<file path="src/rtl/ioctl_dl_sender.sv">
// Streams a block of source bytes into an ioctl download port, one byte per
// fetch/write/gap round, with receiver back-pressure honoured during the gap.
module ioctl_dl_sender #(
  parameter int unsigned WR_GAP = 3
) (
  input  logic        clk_48,
  input  logic        reset,
  input  logic        start,
  input  logic [7:0]  index,
  input  logic [24:0] length,
  output logic [24:0] src_addr,
  output logic        src_rd,
  input  logic [7:0]  src_data,
  input  logic        src_valid,
  output logic        ioctl_download,
  output logic        ioctl_wr,
  output logic [24:0] ioctl_addr,
  output logic [7:0]  ioctl_dout,
  output logic [7:0]  ioctl_index,
  input  logic        ioctl_wait,
  output logic        busy,
  output logic        done
);

  typedef enum logic [2:0] {IDLE, FETCH, WRITE, GAP, FINISH} state_t;

  localparam logic [7:0] GAP_LAST = 8'(WR_GAP - 1);

  state_t      state;
  logic [24:0] len_r;
  logic [24:0] byte_cnt;
  logic [7:0]  gap_cnt;

  always_ff @(posedge clk_48) begin
    if (reset) begin
      state          <= IDLE;
      len_r          <= '0;
      byte_cnt       <= '0;
      gap_cnt        <= '0;
      src_addr       <= '0;
      src_rd         <= 1'b0;
      ioctl_download <= 1'b0;
      ioctl_wr       <= 1'b0;
      ioctl_addr     <= '0;
      ioctl_dout     <= '0;
      ioctl_index    <= '0;
      busy           <= 1'b0;
      done           <= 1'b0;
    end else begin
      src_rd   <= 1'b0;
      ioctl_wr <= 1'b0;
      done     <= 1'b0;
      case (state)
        IDLE: if (start) begin
          len_r       <= length;
          ioctl_index <= index;
          src_addr    <= '0;
          ioctl_addr  <= '0;
          byte_cnt    <= '0;
          busy        <= 1'b1;
          if (length == '0) begin
            done  <= 1'b1;
            state <= FINISH;
          end else begin
            src_rd         <= 1'b1;
            ioctl_download <= 1'b1;
            state          <= FETCH;
          end
        end
        FETCH: if (src_valid) begin
          ioctl_dout <= src_data;
          ioctl_wr   <= 1'b1;
          byte_cnt   <= byte_cnt + 25'd1;
          state      <= WRITE;
        end
        WRITE: begin
          gap_cnt <= '0;
          state   <= GAP;
        end
        // Gap counter only advances while the receiver is not stalling.
        GAP: if (!ioctl_wait) begin
          if (gap_cnt == GAP_LAST) begin
            if (byte_cnt != len_r) begin
              src_addr   <= src_addr + 25'd1;
              ioctl_addr <= ioctl_addr + 25'd1;
              src_rd     <= 1'b1;
              state      <= FETCH;
            end else begin
              ioctl_download <= 1'b0;
              done           <= 1'b1;
              state          <= FINISH;
            end
          end else begin
            gap_cnt <= gap_cnt + 8'd1;
          end
        end
        FINISH: begin
          busy  <= 1'b0;
          state <= IDLE;
        end
        default: state <= IDLE;
      endcase
    end
  end

endmodule

</file>
<file path="config.mk">
export PLATFORM = ihp-sg13g2
export DESIGN_NAME = ioctl_dl_sender
export DESIGN_NICKNAME = d
export VERILOG_FILES = /design/src/rtl/ioctl_dl_sender.sv
export SDC_FILE = /design/constraint.sdc
export NUM_CORES = 1
export LEC_CHECK = 0
export BUFFER_PORTS_ARGS = -buffer_cell sg13g2_buf_4
export CAP_MARGIN = 15
export CORE_MARGIN = 17
export CORE_UTILIZATION = 44
export DETAILED_ROUTE_END_ITERATION = 8
export GPL_TIMING_DRIVEN = 0
export PLACE_DENSITY = 0.64
export SYNTH_ARGS = -nofsm -noshare
export SYNTH_HDL_FRONTEND = slang
export SYNTH_SLANG_ARGS = --single-unit
</file>
<file path="constraint.sdc">
create_clock -name clk_48 -period 2.29 [get_ports clk_48]
set_clock_uncertainty 0.15 [all_clocks]
set_input_delay 0.687 -clock clk_48 [delete_from_list [all_inputs] [get_ports clk_48]]
set_output_delay 0.687 -clock clk_48 [all_outputs]
set_load 0.01 [all_outputs]
</file>
==> results of run 1 <==
## cell families after synthesis
family                 after synthesis
AO/OA/AOI/OAI                      150
XOR/XNOR                            45
buffers and inverters               67
flip-flops                         132
multiplexers                        16
other                                1
AND/OR/NAND/NOR                    396
## layout by cell type (no fill, tap or decap), types with 13 or more instances in the layout
cell and instances:
sg13g2_nor2_1 73, sg13g2_a21oi_1 81, sg13g2_dfrbpq_1 132, sg13g2_buf_4 118
sg13g2_and2_1 29, sg13g2_o21ai_1 33, sg13g2_mux2_1 16, sg13g2_inv_1 18
sg13g2_a21o_1 27, sg13g2_nand2b_1 15, sg13g2_buf_1 73, sg13g2_nand2_1 127
sg13g2_nand3_1 32, sg13g2_xor2_1 41, sg13g2_nand4_1 34, sg13g2_tiehi 132
sg13g2_buf_8 33, sg13g2_buf_16 16, sg13g2_buf_2 13, sg13g2_or2_1 15
## power by group through the flow
stage / registers [mW] / logic, mW / clock network (mW)
finish: 3.22 / 0.367 / 2.92
global route: 3.22 / 0.411 / 3.08
CTS: 3.22 / 0.366 / 2.96
detailed placement: 3.24 / 0.363 / 0
global placement: 3.24 / 0.339 / 0
floorplan: 3.24 / 0.193 / 0
## worst paths after layout
path / startpoint / endpoint / slack, ps / cells past startpoint
max: state[0] / src_addr[9] / 180 / 11
min reg2reg: ioctl_index[2] / ioctl_index[2] / 150 / 2
min: ioctl_index[2] / ioctl_index[2] / 150 / 2
max reg2reg: state[0] / src_addr[9] / 180 / 11
## state kept, by name, indices dropped and copies added, names as in the netlist
name / cells
byte_cnt: 25
ioctl_addr: 25
ioctl_dout: 8
state: 3
gap_cnt: 8
busy: 1
src_addr: 25
ioctl_wr: 1
len_r: 25
ioctl_index: 8
done: 1
ioctl_download: 1
src_rd: 1
## synthesized netlist by cell type (all sizes together)
library cell  number  area [µm²]
a21oi             82         749
nor2b              6        54.4
nand2            127         922
mux2              16         290
xnor2              4        58.1
nand3             32         290
and4              11         160
nand2b            15         136
or2               15         136
xor2              41         595
and2              29         263
nand4             34         370
buf               53         426
a22oi              4        43.4
tiehi              1        7.26
dfrbpq           132        6470
a221oi             4        58.1
a21o              27         343
nor3              12         123
inv               14        76.2
and3               5        63.5
or4                9         131
nand3b             3        38.1
o21ai             33         299
nor2              74         541
nor4              13         163
or3               11         140
## per-stage QoR
stage	worst slack [ps]	util	TNS, ps
final	176	0.611	0
after global routing	13.8	0.611	0
after CTS	112	0.611	0
after detailed placement	-54.3	0.557	-816
after global placement	113	0.548	0
after floorplan	446	-	0
## worst max-delay path: cells and delay by family, from the launching register on
family,cells,cell delay [ps]
compound gates,3,410
buf+inv,6,820
flops,1,180
simple gates,2,430
## layout make-up
| type | count | area, µm² |
|---|---|---|
| multi-input cells | 607 | 5970 |
| inverters | 14 | 76.2 |
| plain buffers | 53 | 426 |
| clock buffers | 49 | 1500 |
| tie cells | 132 | 958 |
| flip-flops and latches | 132 | 6470 |
| fillers | 1529 | 11100 |
| repair buffers | 151 | 1930 |
| clock inverters | 4 | 21.8 |
## routing by layer
layer | vias to the layer above | global-route usage | wire length, µm
Metal1 | 3428 | - | -
Metal2 | 2877 | 0.208 | 13900
Metal3 | 89 | 0.160 | 13700
Metal4 | 0 | 0.000842 | 636
Metal5 | - | 0 | 0
==> impl_metrics.prom, run 1 <==
# TYPE chip_impl_metric gauge
chip_impl_info{name="run_status",value="finished with violations"} 1
chip_impl_info{name="failing_checks",value="fanout limit"} 1
chip_impl_metric{name="first_iter_violations",unit=""} 242
chip_impl_metric{name="htreeDepth",unit=""} 5
chip_impl_metric{name="post-route-period-util",unit=""} 0.923
chip_impl_metric{name="fp.dieArea",unit="µm²"} 42200
chip_impl_metric{name="number_of_antenna_violations_at_the_first_check_in_global_routing",unit=""} 0
chip_impl_metric{name="synth.mux.area_fraction",unit=""} 0.0224
chip_impl_metric{name="ys_seq_elements",unit=""} 132
chip_impl_metric{name="placement.io_buffers",unit=""} 115
chip_impl_metric{name="finalHoldWorstSlack",unit="ps"} 146
chip_impl_metric{name="worst-endpoint-required",unit="ps"} 2390
chip_impl_metric{name="grt_first_pass_wirelength",unit="µm"} 44400
chip_impl_metric{name="mappedNetlistArea",unit="µm²"} 12900
chip_impl_metric{name="count_of_cell_types_in_the_netlist",unit=""} 33
chip_impl_metric{name="setup_fix_bufs_post_cts",unit=""} 0
chip_impl_metric{name="drv_cap",unit=""} 0
chip_impl_metric{name="fp.dieH",unit="µm"} 206
chip_impl_metric{name="power.share.sequential",unit=""} 0.494
chip_impl_metric{name="num-nets-final",unit=""} 1186
chip_impl_metric{name="tightestPinTransition",unit="ps"} 368
chip_impl_metric{name="report.final.setup_viol",unit=""} 0
chip_impl_metric{name="relSlewSlack",unit=""} 0.853
chip_impl_metric{name="cts.clk_slew.worst_paths",unit="ps"} 30
chip_impl_metric{name="final-instance-count-excl-fill",unit=""} 1142
chip_impl_metric{name="insertedDiodeCount",unit=""} 0
chip_impl_metric{name="mean_instance_size_in_the_synthesized_netlist",unit="µm²"} 16.0
chip_impl_metric{name="finalPower",unit="mW"} 6.51
chip_impl_metric{name="tritoncts_num_sinks",unit=""} 132
chip_impl_metric{name="core_area",unit="µm²"} 28400
chip_impl_metric{name="synth.yosys.warnings",unit=""} 1
chip_impl_metric{name="clock_power_share",unit=""} 0.449
chip_impl_metric{name="io_pins",unit=""} 117
chip_impl_metric{name="switching_share",unit=""} 0.169
chip_impl_metric{name="fmax",unit="GHz"} 0.473
chip_impl_metric{name="power.share.combinational",unit=""} 0.056
chip_impl_metric{name="first_global_vias",unit=""} 6711
chip_impl_metric{name="path_max_fanout",unit=""} 8
chip_impl_metric{name="number_of_instances_in_the_synthesized_netlist",unit=""} 807
chip_impl_metric{name="flow.area_growth_from_synthesis",unit="%"} 34.1
chip_impl_metric{name="drv_fanout",unit=""} 1
chip_impl_metric{name="final_antenna_net_count",unit=""} 0
chip_impl_info{name="slowest_stage",value="sg13g2_nor2_1"} 1
chip_impl_info{name="start_kind",value="flip-flop"} 1
chip_impl_info{name="holdCritPathClass",value="flip-flop to flip-flop"} 1
chip_impl_metric{name="number_of_placement_rows",unit=""} 44
chip_impl_metric{name="postLayoutCellArea",unit="µm²"} 17400
chip_impl_metric{name="placed_cells_incl_taps",unit=""} 1089
chip_impl_metric{name="post_cts.resized_instances",unit=""} 0
chip_impl_metric{name="gp_routability_congestion",unit=""} 0.560
chip_impl_metric{name="fin_crit",unit="ps"} 2110
chip_impl_info{name="timing.critical_path.to_type",value="flip-flop"} 1
chip_impl_metric{name="num_cts_buffers",unit=""} 49
chip_impl_metric{name="area_fraction_in_compound_gates_after_synthesis",unit=""} 0.115
chip_impl_metric{name="clk_latency",unit="ps"} 370
chip_impl_metric{name="power.density_cell_area",unit="nW/µm²"} 375
chip_impl_metric{name="nWellTaps",unit=""} 0
chip_impl_info{name="root_buffer",value="sg13g2_buf_8"} 1
chip_impl_metric{name="initial_utilization",unit=""} 0.455
chip_impl_metric{name="detailedRoute.firstPassIterationCount",unit=""} 4
chip_impl_metric{name="postRouteWirelength",unit="µm"} 28200
chip_impl_metric{name="finalMaxSlewViolations",unit=""} 0
chip_impl_metric{name="placed_cell_area",unit="µm²"} 15800
chip_impl_metric{name="fraction_of_synthesized_cell_area_in_xor_and_xnor_cells",unit=""} 0.0505
chip_impl_metric{name="dp.final_hpwl",unit="µm"} 21500
chip_impl_metric{name="cts_hold_repair.buffers",unit=""} 0
chip_impl_metric{name="wl_per_cell",unit="µm"} 24.7
chip_impl_metric{name="drive_above_1_share",unit=""} 0.163
chip_impl_metric{name="power.internal",unit="mW"} 5.41
chip_impl_info{name="path_class",value="flip-flop to flip-flop"} 1
chip_impl_metric{name="route.vias.total",unit=""} 6394
chip_impl_metric{name="groute.usage.overall",unit=""} 0.0911
chip_impl_info{name="cts_tree",value="done"} 1
chip_impl_metric{name="synth_simple_gate_area_share",unit=""} 0.273
chip_impl_metric{name="peakVddDrop",unit="mV"} 5.66
chip_impl_metric{name="cpPeakStageDelay",unit="ps"} 270
chip_impl_metric{name="synth.yosys.seq_area_share",unit=""} 0.500
chip_impl_metric{name="grt_start_max_net_pins",unit=""} 17
chip_impl_metric{name="arrival_time_at_the_worst_endpoint",unit="ps"} 2210
chip_impl_metric{name="fp.dieW",unit="µm"} 206
chip_impl_info{name="largest_family_of_logic_cells_by_synthesized_area",value="simple AND/OR/NAND/NOR gates"} 1
chip_impl_metric{name="total_leakage_power",unit="nW"} 792
chip_impl_metric{name="timing.final.hold_violations",unit=""} 0
chip_impl_info{name="grt_setup_unrepaired",value="no"} 1
chip_impl_metric{name="p_switching",unit="mW"} 1.10
chip_impl_metric{name="cts-root-to-sink-buffers",unit=""} 3
chip_impl_metric{name="route.detailed.vias_per_inst",unit=""} 5.60
chip_impl_info{name="crit_path_cell_trace",value="buf_2 > buf_1 > nor2_1 > nand2_1 > a21oi_1 > buf_2 > buf_1 > a21oi_2 > buf_2 > buf_1 > a21o_1"} 1
chip_impl_metric{name="drt_drc_violations_left",unit=""} 0
chip_impl_metric{name="grt_overflow_total",unit=""} 0
Power figures use the tool's default switching activity.
==> run 2, diff against run 1 <==
Settings changed: SETUP_SLACK_MARGIN from default to 0.3.
==> run 2 against run 1 <==
- the flow still finishes with violations (fanout limit)
- critical endpoint is now ioctl_addr[20]
- total power increased by 0.23%
- highest routed layer unchanged
- sequential power about the same
- die area unchanged
==> impl_metrics.prom, run 2 (same netlist as run 1, synthesis figures left out) <==
# TYPE chip_impl_metric gauge
chip_impl_metric{name="peakVddDrop",unit="mV"} 16.8
chip_impl_info{name="hold_worst_path_end",value="ioctl_index[2]"} 1
chip_impl_metric{name="path_max_fanout",unit=""} 6
chip_impl_metric{name="filler_cell_count_in_the_final_layout",unit=""} 1514
chip_impl_metric{name="num-nets-final",unit=""} 1195
chip_impl_metric{name="wl_per_cell",unit="µm"} 24.6
chip_impl_info{name="grt_setup_unrepaired",value="no"} 1
chip_impl_metric{name="cts_hold_repair.buffers",unit=""} 0
chip_impl_info{name="timing.critical_path.to_type",value="flip-flop"} 1
chip_impl_info{name="r2r-start",value="ioctl_addr[1]"} 1
chip_impl_metric{name="grt_first_pass_wirelength",unit="µm"} 44400
chip_impl_metric{name="core_area",unit="µm²"} 28400
chip_impl_metric{name="clock_power_share",unit=""} 0.448
chip_impl_metric{name="num_cts_buffers",unit=""} 49
chip_impl_metric{name="route.detailed.vias_per_inst",unit=""} 5.55
chip_impl_info{name="cts_tree",value="done"} 1
chip_impl_info{name="layout_common_cells",value="132 x sg13g2_dfrbpq_1, 132 x sg13g2_tiehi, 126 x sg13g2_nand2_1, 120 x sg13g2_buf_4, 81 x sg13g2_a21oi_1"} 1
chip_impl_metric{name="post-route-period-util",unit=""} 0.820
chip_impl_metric{name="worst-endpoint-required",unit="ps"} 2390
chip_impl_metric{name="cts-root-to-sink-buffers",unit=""} 3
chip_impl_metric{name="fmax",unit="GHz"} 0.533
chip_impl_metric{name="flow.area_growth_from_synthesis",unit="%"} 35.2
chip_impl_metric{name="total_leakage_power",unit="nW"} 787
chip_impl_metric{name="power.density_cell_area",unit="nW/µm²"} 373
chip_impl_metric{name="final-instance-count-excl-fill",unit=""} 1151
chip_impl_info{name="critical_path.most_common_cell",value="sg13g2_nand4_1"} 1
chip_impl_metric{name="drt_drc_violations_left",unit=""} 0
chip_impl_info{name="failing_checks",value="fanout limit"} 1
chip_impl_metric{name="setup-tns-final",unit="ps"} 0
chip_impl_info{name="root_buffer",value="sg13g2_buf_8"} 1
chip_impl_metric{name="clk_latency",unit="ps"} 370
chip_impl_metric{name="groute.usage.overall",unit=""} 0.0911
chip_impl_metric{name="placed_cells_incl_taps",unit=""} 1089
chip_impl_metric{name="detail_route.wirelength.metal2",unit="µm"} 14100
chip_impl_metric{name="initial_utilization",unit=""} 0.455
chip_impl_metric{name="first_iter_violations",unit=""} 294
chip_impl_metric{name="insertedDiodeCount",unit=""} 0
chip_impl_metric{name="gp_routability_congestion",unit=""} 0.560
chip_impl_metric{name="htreeDepth",unit=""} 5
chip_impl_info{name="worst_r2r_endpoint",value="ioctl_addr[20]"} 1
chip_impl_metric{name="tritoncts_num_sinks",unit=""} 132
chip_impl_metric{name="power.share.sequential",unit=""} 0.493
chip_impl_metric{name="relSlewSlack",unit=""} 0.851
chip_impl_metric{name="metal3WireLength",unit="µm"} 13700
chip_impl_metric{name="timing.final.hold_violations",unit=""} 0
chip_impl_info{name="path_class",value="flip-flop to flip-flop"} 1
chip_impl_metric{name="whs_path_depth",unit=""} 2
chip_impl_metric{name="detailedRoute.firstPassIterationCount",unit=""} 4
chip_impl_metric{name="report.final.setup_viol",unit=""} 0
chip_impl_metric{name="io_pins",unit=""} 117
chip_impl_metric{name="postRouteWirelength",unit="µm"} 28300
chip_impl_metric{name="p_switching",unit="mW"} 1.10
chip_impl_metric{name="placement.io_buffers",unit=""} 115
chip_impl_info{name="holdCritPathClass",value="flip-flop to flip-flop"} 1
chip_impl_metric{name="finalHoldWorstSlack",unit="ps"} 146
chip_impl_metric{name="nWellTaps",unit=""} 0
chip_impl_info{name="start_kind",value="flip-flop"} 1
chip_impl_metric{name="grt_overflow_total",unit=""} 0
chip_impl_metric{name="rr_worst_depth",unit=""} 6
chip_impl_info{name="crit_path_cell_trace",value="nand4_1 > nor4_2 > nand3_1 > nor2_2 > nand4_1 > mux2_1"} 1
chip_impl_metric{name="final_antenna_net_count",unit=""} 0
chip_impl_metric{name="placed_cell_area",unit="µm²"} 15800
chip_impl_metric{name="drv_cap",unit=""} 0
chip_impl_metric{name="power.internal",unit="mW"} 5.42
chip_impl_metric{name="power.share.combinational",unit=""} 0.059
chip_impl_metric{name="fp.dieArea",unit="µm²"} 42200
chip_impl_metric{name="fp.dieW",unit="µm"} 206
chip_impl_metric{name="fp.dieH",unit="µm"} 206
chip_impl_metric{name="first_global_vias",unit=""} 6721
chip_impl_metric{name="cts.clk_slew.worst_paths",unit="ps"} 30
chip_impl_metric{name="regToRegSetupSlack",unit="ps"} 410
chip_impl_metric{name="fin_crit",unit="ps"} 1880
chip_impl_metric{name="arrival_time_at_the_worst_endpoint",unit="ps"} 1980
chip_impl_metric{name="drv_fanout",unit=""} 1
chip_impl_metric{name="dp.final_hpwl",unit="µm"} 21500
chip_impl_info{name="timing.hold.worst.start",value="ioctl_index[2]"} 1
chip_impl_metric{name="route.vias.total",unit=""} 6391
chip_impl_metric{name="switching_share",unit=""} 0.169
chip_impl_metric{name="tightestPinTransition",unit="ps"} 374
chip_impl_metric{name="postLayoutCellArea",unit="µm²"} 17500
chip_impl_metric{name="number_of_antenna_violations_at_the_first_check_in_global_routing",unit=""} 0
chip_impl_metric{name="postLayoutCoreUtil",unit=""} 0.616
chip_impl_metric{name="drive_above_1_share",unit=""} 0.180
chip_impl_metric{name="finalMaxSlewViolations",unit=""} 0
chip_impl_info{name="run_status",value="finished with violations"} 1
chip_impl_metric{name="number_of_placement_rows",unit=""} 44
chip_impl_metric{name="cpPeakStageDelay",unit="ps"} 350
chip_impl_info{name="slowest_stage",value="sg13g2_nor4_2"} 1
chip_impl_metric{name="grt_start_max_net_pins",unit=""} 17
chip_impl_metric{name="metal4_wl",unit="µm"} 504
==> run 2: cell types whose count changed in the layout (fill, tap and decap cells not counted) <==
cell            delta
sg13g2_buf_1       -6
sg13g2_nor3_2      +1
sg13g2_buf_2      +13
sg13g2_nand2_2     +1
sg13g2_buf_4       +2
sg13g2_nor4_1      -2
sg13g2_nor2_1      -2
sg13g2_nor3_1      -1
sg13g2_nor2_2      +2
sg13g2_nor4_2      +2
sg13g2_nand2_1     -1
==> run 2: layout make-up <==
type | count | area, µm² | area share
Inverter | 14 | 76.2 | 0.00436
Timing Repair Buffer | 160 | 2020 | 0.116
Sequential cell | 132 | 6470 | 0.370
Clock buffer | 49 | 1500 | 0.0860
Tie cell | 132 | 958 | 0.0547
Buffer | 53 | 439 | 0.0251
Clock inverter | 4 | 21.8 | 0.00124
Multi-Input combinational cell | 607 | 6010 | 0.343
==> run 2: worst max-delay path by stage <==
stage,startpoint,endpoint,depth (start not counted)
4_1_cts,byte_cnt[0],src_addr[22],11
3_3_place_gp,src_valid,byte_cnt[2],7
6_report,ioctl_addr[1],ioctl_addr[20],6
2_1_floorplan,ioctl_wait,src_addr[24],7
3_5_place_dp,start,byte_cnt[7],9
5_1_grt,state[0],src_addr[1],11
==> run 2: per-layer routing <==
layer,vias up,GRT usage,share of wire
Metal4,0,0.000842,0.018
Metal3,86,0.160,0.48
Metal1,3446,-,-
Metal5,-,0,0
Metal2,2859,0.208,0.50
==> run 2: what timing repair did <==
item	4_1_cts	5_1_grt
setup endpoints to repair	44	55
pin swaps	1	6
setup buffers	0	9
resized for setup	9	15
==> run 2: worst max-delay path: cells and delay by family, from the launching register on <==
kind | cells | cell delay [ps]
flops | 1 | 270
mux | 1 | 160
simple gates | 5 | 1190
==> run 2: power groups by stage <==
stage / clock network, mW / registers, mW / logic, mW
finish: 2.92 / 3.22 / 0.382
global route: 3.08 / 3.22 / 0.426
CTS: 2.96 / 3.22 / 0.369
detailed placement: 0 / 3.24 / 0.363
global placement: 0 / 3.24 / 0.339
floorplan: 0 / 3.24 / 0.193
==> run 2: through the flow <==
step / worst slack (ps) / power [mW]
final: 413 / 6.52
after global routing: 295 / 6.73
after CTS: 302 / 6.54
after detailed placement: -54.3 / 3.60
after global placement: 113 / 3.58
after floorplan: 446 / 3.43
==> run 3, diff against run 2 <==
Settings changed: ABC_AREA from default to 1, PLACE_DENSITY 0.64 to 0.65.
Clock period 2.29 ns to 1.85 ns, I/O delays scaled along.
==> run 3 against run 2 <==
- the run ends with fanout limit, setup timing unresolved
- flip-flop and latch count unchanged
- critical endpoint is now byte_cnt[20]
- highest routed layer unchanged
- via count increased by 8.4%
- die area decreased by 5.6%
- count of clock-buffer cells in the layout increased by 4
==> impl_metrics.prom, run 3 <==
# TYPE chip_impl_metric gauge
chip_impl_metric{name="worst-endpoint-required",unit="ps"} 1940
chip_impl_metric{name="postLayoutSetupSlackWorst",unit="ps"} -362
chip_impl_metric{name="whs_path_depth",unit=""} 2
chip_impl_metric{name="peakVddDrop",unit="mV"} 10.8
chip_impl_metric{name="relSlewSlack",unit=""} 0.877
chip_impl_metric{name="fmax",unit="GHz"} 0.452
chip_impl_metric{name="detailedRoute.firstPassIterationCount",unit=""} 4
chip_impl_metric{name="groute.usage.overall",unit=""} 0.0992
chip_impl_metric{name="first_iter_violations",unit=""} 367
chip_impl_metric{name="total_leakage_power",unit="nW"} 636
chip_impl_metric{name="drv_fanout",unit=""} 1
chip_impl_info{name="synthTopCellsByCount",value="132 x sg13g2_dfrbpq_1, 130 x sg13g2_inv_1, 87 x sg13g2_nor2_1, 83 x sg13g2_a21oi_1, 78 x sg13g2_nand2_1"} 1
chip_impl_metric{name="num_cts_buffers",unit=""} 49
chip_impl_info{name="failing_checks",value="fanout limit, setup timing"} 1
chip_impl_metric{name="cts.clk_slew.worst_paths",unit="ps"} 20
chip_impl_metric{name="clk_latency",unit="ps"} 370
chip_impl_metric{name="metal3WireLength",unit="µm"} 13100
chip_impl_metric{name="initial_utilization",unit=""} 0.450
chip_impl_metric{name="dp.final_hpwl",unit="µm"} 21000
chip_impl_metric{name="postRouteWirelength",unit="µm"} 30900
chip_impl_metric{name="grt_start_max_net_pins",unit=""} 17
chip_impl_info{name="post-synth-top-count-cell",value="sg13g2_dfrbpq_1"} 1
chip_impl_info{name="timing.critical_path.to_type",value="flip-flop"} 1
chip_impl_metric{name="route.detailed.vias_per_inst",unit=""} 5.46
chip_impl_metric{name="io_pins",unit=""} 117
chip_impl_metric{name="netlist.area_leader.share",unit=""} 0.535
chip_impl_metric{name="placement.io_buffers",unit=""} 116
chip_impl_metric{name="placed_cell_area",unit="µm²"} 15300
chip_impl_metric{name="report.final.setup_viol",unit=""} 60
chip_impl_metric{name="postLayoutCoreUtil",unit=""} 0.709
chip_impl_info{name="start_kind",value="flip-flop"} 1
chip_impl_metric{name="grt_first_pass_wirelength",unit="µm"} 44700
chip_impl_metric{name="power.density_cell_area",unit="nW/µm²"} 504
chip_impl_metric{name="drt_drc_violations_left",unit=""} 0
chip_impl_metric{name="cts-root-to-sink-buffers",unit=""} 3
chip_impl_metric{name="nWellTaps",unit=""} 0
chip_impl_metric{name="ys_seq_elements",unit=""} 132
chip_impl_metric{name="cts_hold_repair.buffers",unit=""} 0
chip_impl_metric{name="timing.final.hold_violations",unit=""} 0
chip_impl_info{name="synth-main-ff-cell",value="sg13g2_dfrbpq_1"} 1
chip_impl_info{name="holdCritPathClass",value="flip-flop to flip-flop"} 1
chip_impl_metric{name="route.vias.total",unit=""} 6931
chip_impl_metric{name="drv_cap",unit=""} 0
chip_impl_info{name="cts_tree",value="done"} 1
chip_impl_metric{name="fp.dieArea",unit="µm²"} 39900
chip_impl_metric{name="fp.dieW",unit="µm"} 200
chip_impl_metric{name="post-route-period-util",unit=""} 1.20
chip_impl_metric{name="htreeDepth",unit=""} 5
chip_impl_metric{name="gp_routability_congestion",unit=""} 0.497
chip_impl_metric{name="first_global_vias",unit=""} 6638
chip_impl_metric{name="path_max_fanout",unit=""} 2
chip_impl_metric{name="synth.yosys.warnings",unit=""} 1
chip_impl_info{name="netlist.top_cell.by_area",value="sg13g2_dfrbpq_1"} 1
chip_impl_metric{name="detail_route.wirelength.metal2",unit="µm"} 16600
chip_impl_metric{name="synth.yosys.seq_area_share",unit=""} 0.535
chip_impl_metric{name="fp.dieH",unit="µm"} 200
chip_impl_info{name="layout_common_cells",value="132 x sg13g2_tiehi, 124 x sg13g2_buf_4, 123 x sg13g2_inv_1, 117 x sg13g2_buf_1, 114 x sg13g2_dfrbpq_1"} 1
chip_impl_metric{name="tightestPinTransition",unit="ps"} 309
chip_impl_metric{name="number_of_instances_in_the_synthesized_netlist",unit=""} 806
chip_impl_metric{name="fin_crit",unit="ps"} 2210
chip_impl_metric{name="core_area",unit="µm²"} 26800
chip_impl_info{name="final_common_cell",value="sg13g2_tiehi"} 1
chip_impl_metric{name="number_of_placement_rows",unit=""} 43
chip_impl_metric{name="grt_overflow_total",unit=""} 0
chip_impl_info{name="root_buffer",value="sg13g2_buf_8"} 1
chip_impl_metric{name="count_of_cell_types_in_the_netlist",unit=""} 23
chip_impl_metric{name="num-nets-final",unit=""} 1309
chip_impl_metric{name="wl_per_cell",unit="µm"} 24.3
chip_impl_metric{name="mappedNetlistArea",unit="µm²"} 12100
chip_impl_info{name="grt_setup_unrepaired",value="yes"} 1
chip_impl_metric{name="tritoncts_num_sinks",unit=""} 132
chip_impl_metric{name="insertedDiodeCount",unit=""} 0
chip_impl_metric{name="final_antenna_net_count",unit=""} 0
chip_impl_metric{name="metal4_wl",unit="µm"} 1240
chip_impl_info{name="path_class",value="flip-flop to flip-flop"} 1
chip_impl_metric{name="mean_instance_size_in_the_synthesized_netlist",unit="µm²"} 15.0
chip_impl_metric{name="arrival_time_at_the_worst_endpoint",unit="ps"} 2300
chip_impl_metric{name="flow.area_growth_from_synthesis",unit="%"} 57.4
chip_impl_info{name="synth_area_leaders",value="sg13g2_dfrbpq_1 54%, sg13g2_a21oi_1 6.2%, sg13g2_inv_1 5.9%"} 1
chip_impl_metric{name="drive_above_1_share",unit=""} 0.324
chip_impl_metric{name="number_of_antenna_violations_at_the_first_check_in_global_routing",unit=""} 0
chip_impl_metric{name="postLayoutCellArea",unit="µm²"} 19000
chip_impl_info{name="run_status",value="finished with violations"} 1
chip_impl_metric{name="rr_worst_depth",unit=""} 22
chip_impl_metric{name="finalMaxSlewViolations",unit=""} 0
==> run 3: per-layer routing <==
layer   track usage  share of wire  vias up
Metal5            0              0        -
Metal4      0.00314          0.040        0
Metal3        0.152           0.42      205
Metal2        0.253           0.54     3116
Metal1            -              -     3610
==> run 3: kinds of logic after synthesis <==
| group | count (synthesis) | share of synthesized area |
|---|---|---|
| xor gates and xnor gates | 15 | 0.0180 |
| DFF | 132 | 0.535 |
| AOI/OAI and AO/OA | 177 | 0.142 |
| and+or+nand+nor | 321 | 0.226 |
| other | 1 | 0.000601 |
| buffers and inverters | 160 | 0.0779 |
==> run 3: worst paths after layout <==
kind	start	to	slack, ps
setup reg to reg	byte_cnt[0]	byte_cnt[20]	-360
setup / recovery	byte_cnt[0]	byte_cnt[20]	-360
hold reg to reg	len_r[12]	len_r[12]	160
hold / removal	len_r[12]	len_r[12]	160
==> run 3: layout make-up <==
class	instances	area (µm²)
plain buffers	30	399
clock buffers	53	1530
clock inverters	4	21.8
fillers	1262	7820
inverters	130	764
multi-input cells	513	5350
flip-flops and latches	132	6500
tie cells	132	958
repair buffers	275	3500
==> run 3: stage by stage <==
stage / worst slack, ps / instances / TNS (ps) / hold WS (ps) / power [mW]
finish: -362 / 1269 / -12580 / 158 / 9.58
global route: -478 / 1269 / -19550 / 165 / 9.90
CTS: -224 / 1220 / -6570 / 157 / 9.36
detailed placement: -762 / 1083 / -31640 / 150 / 5.20
global placement: -456 / 1053 / -11190 / 148 / 5.13
floorplan: -62.0 / 937 / -62.0 / 130 / 4.78
==> run 3: where the power goes <==
| part | switching [mW] | internal, mW |
|---|---|---|
| Sequential | 0.0737 | 4.12 |
| Combinational | 0.792 | 0.942 |
| Clock | 1.06 | 2.59 |
==> run 3: repair_timing <==
item                                    4_1_cts  5_1_grt
gates cloned                                  0        0
pin swaps                                    72       52
setup buffers                                80       49
endpoints found under the setup margin      117      111
resized for setup                           134       91
==> run 3: worst max-delay path, cell delays in order (launching register included) <==
cell and delay, ps:
sg13g2_dfrbpq_2 190, sg13g2_buf_8 70, sg13g2_buf_1 80, sg13g2_buf_8 80, sg13g2_buf_8 60, sg13g2_buf_8 60, sg13g2_inv_4 30, sg13g2_nor3_2 70
sg13g2_nand3b_1 120, sg13g2_nor3_2 130, sg13g2_nand2_2 90, sg13g2_nor2_2 80, sg13g2_nand2_2 70, sg13g2_nor3_2 100, sg13g2_buf_1 90, sg13g2_buf_2 80
sg13g2_buf_2 70, sg13g2_buf_1 60, sg13g2_buf_2 80, sg13g2_nand2_2 50, sg13g2_o21ai_1 100, sg13g2_nand3_1 90, sg13g2_a21oi_1 70
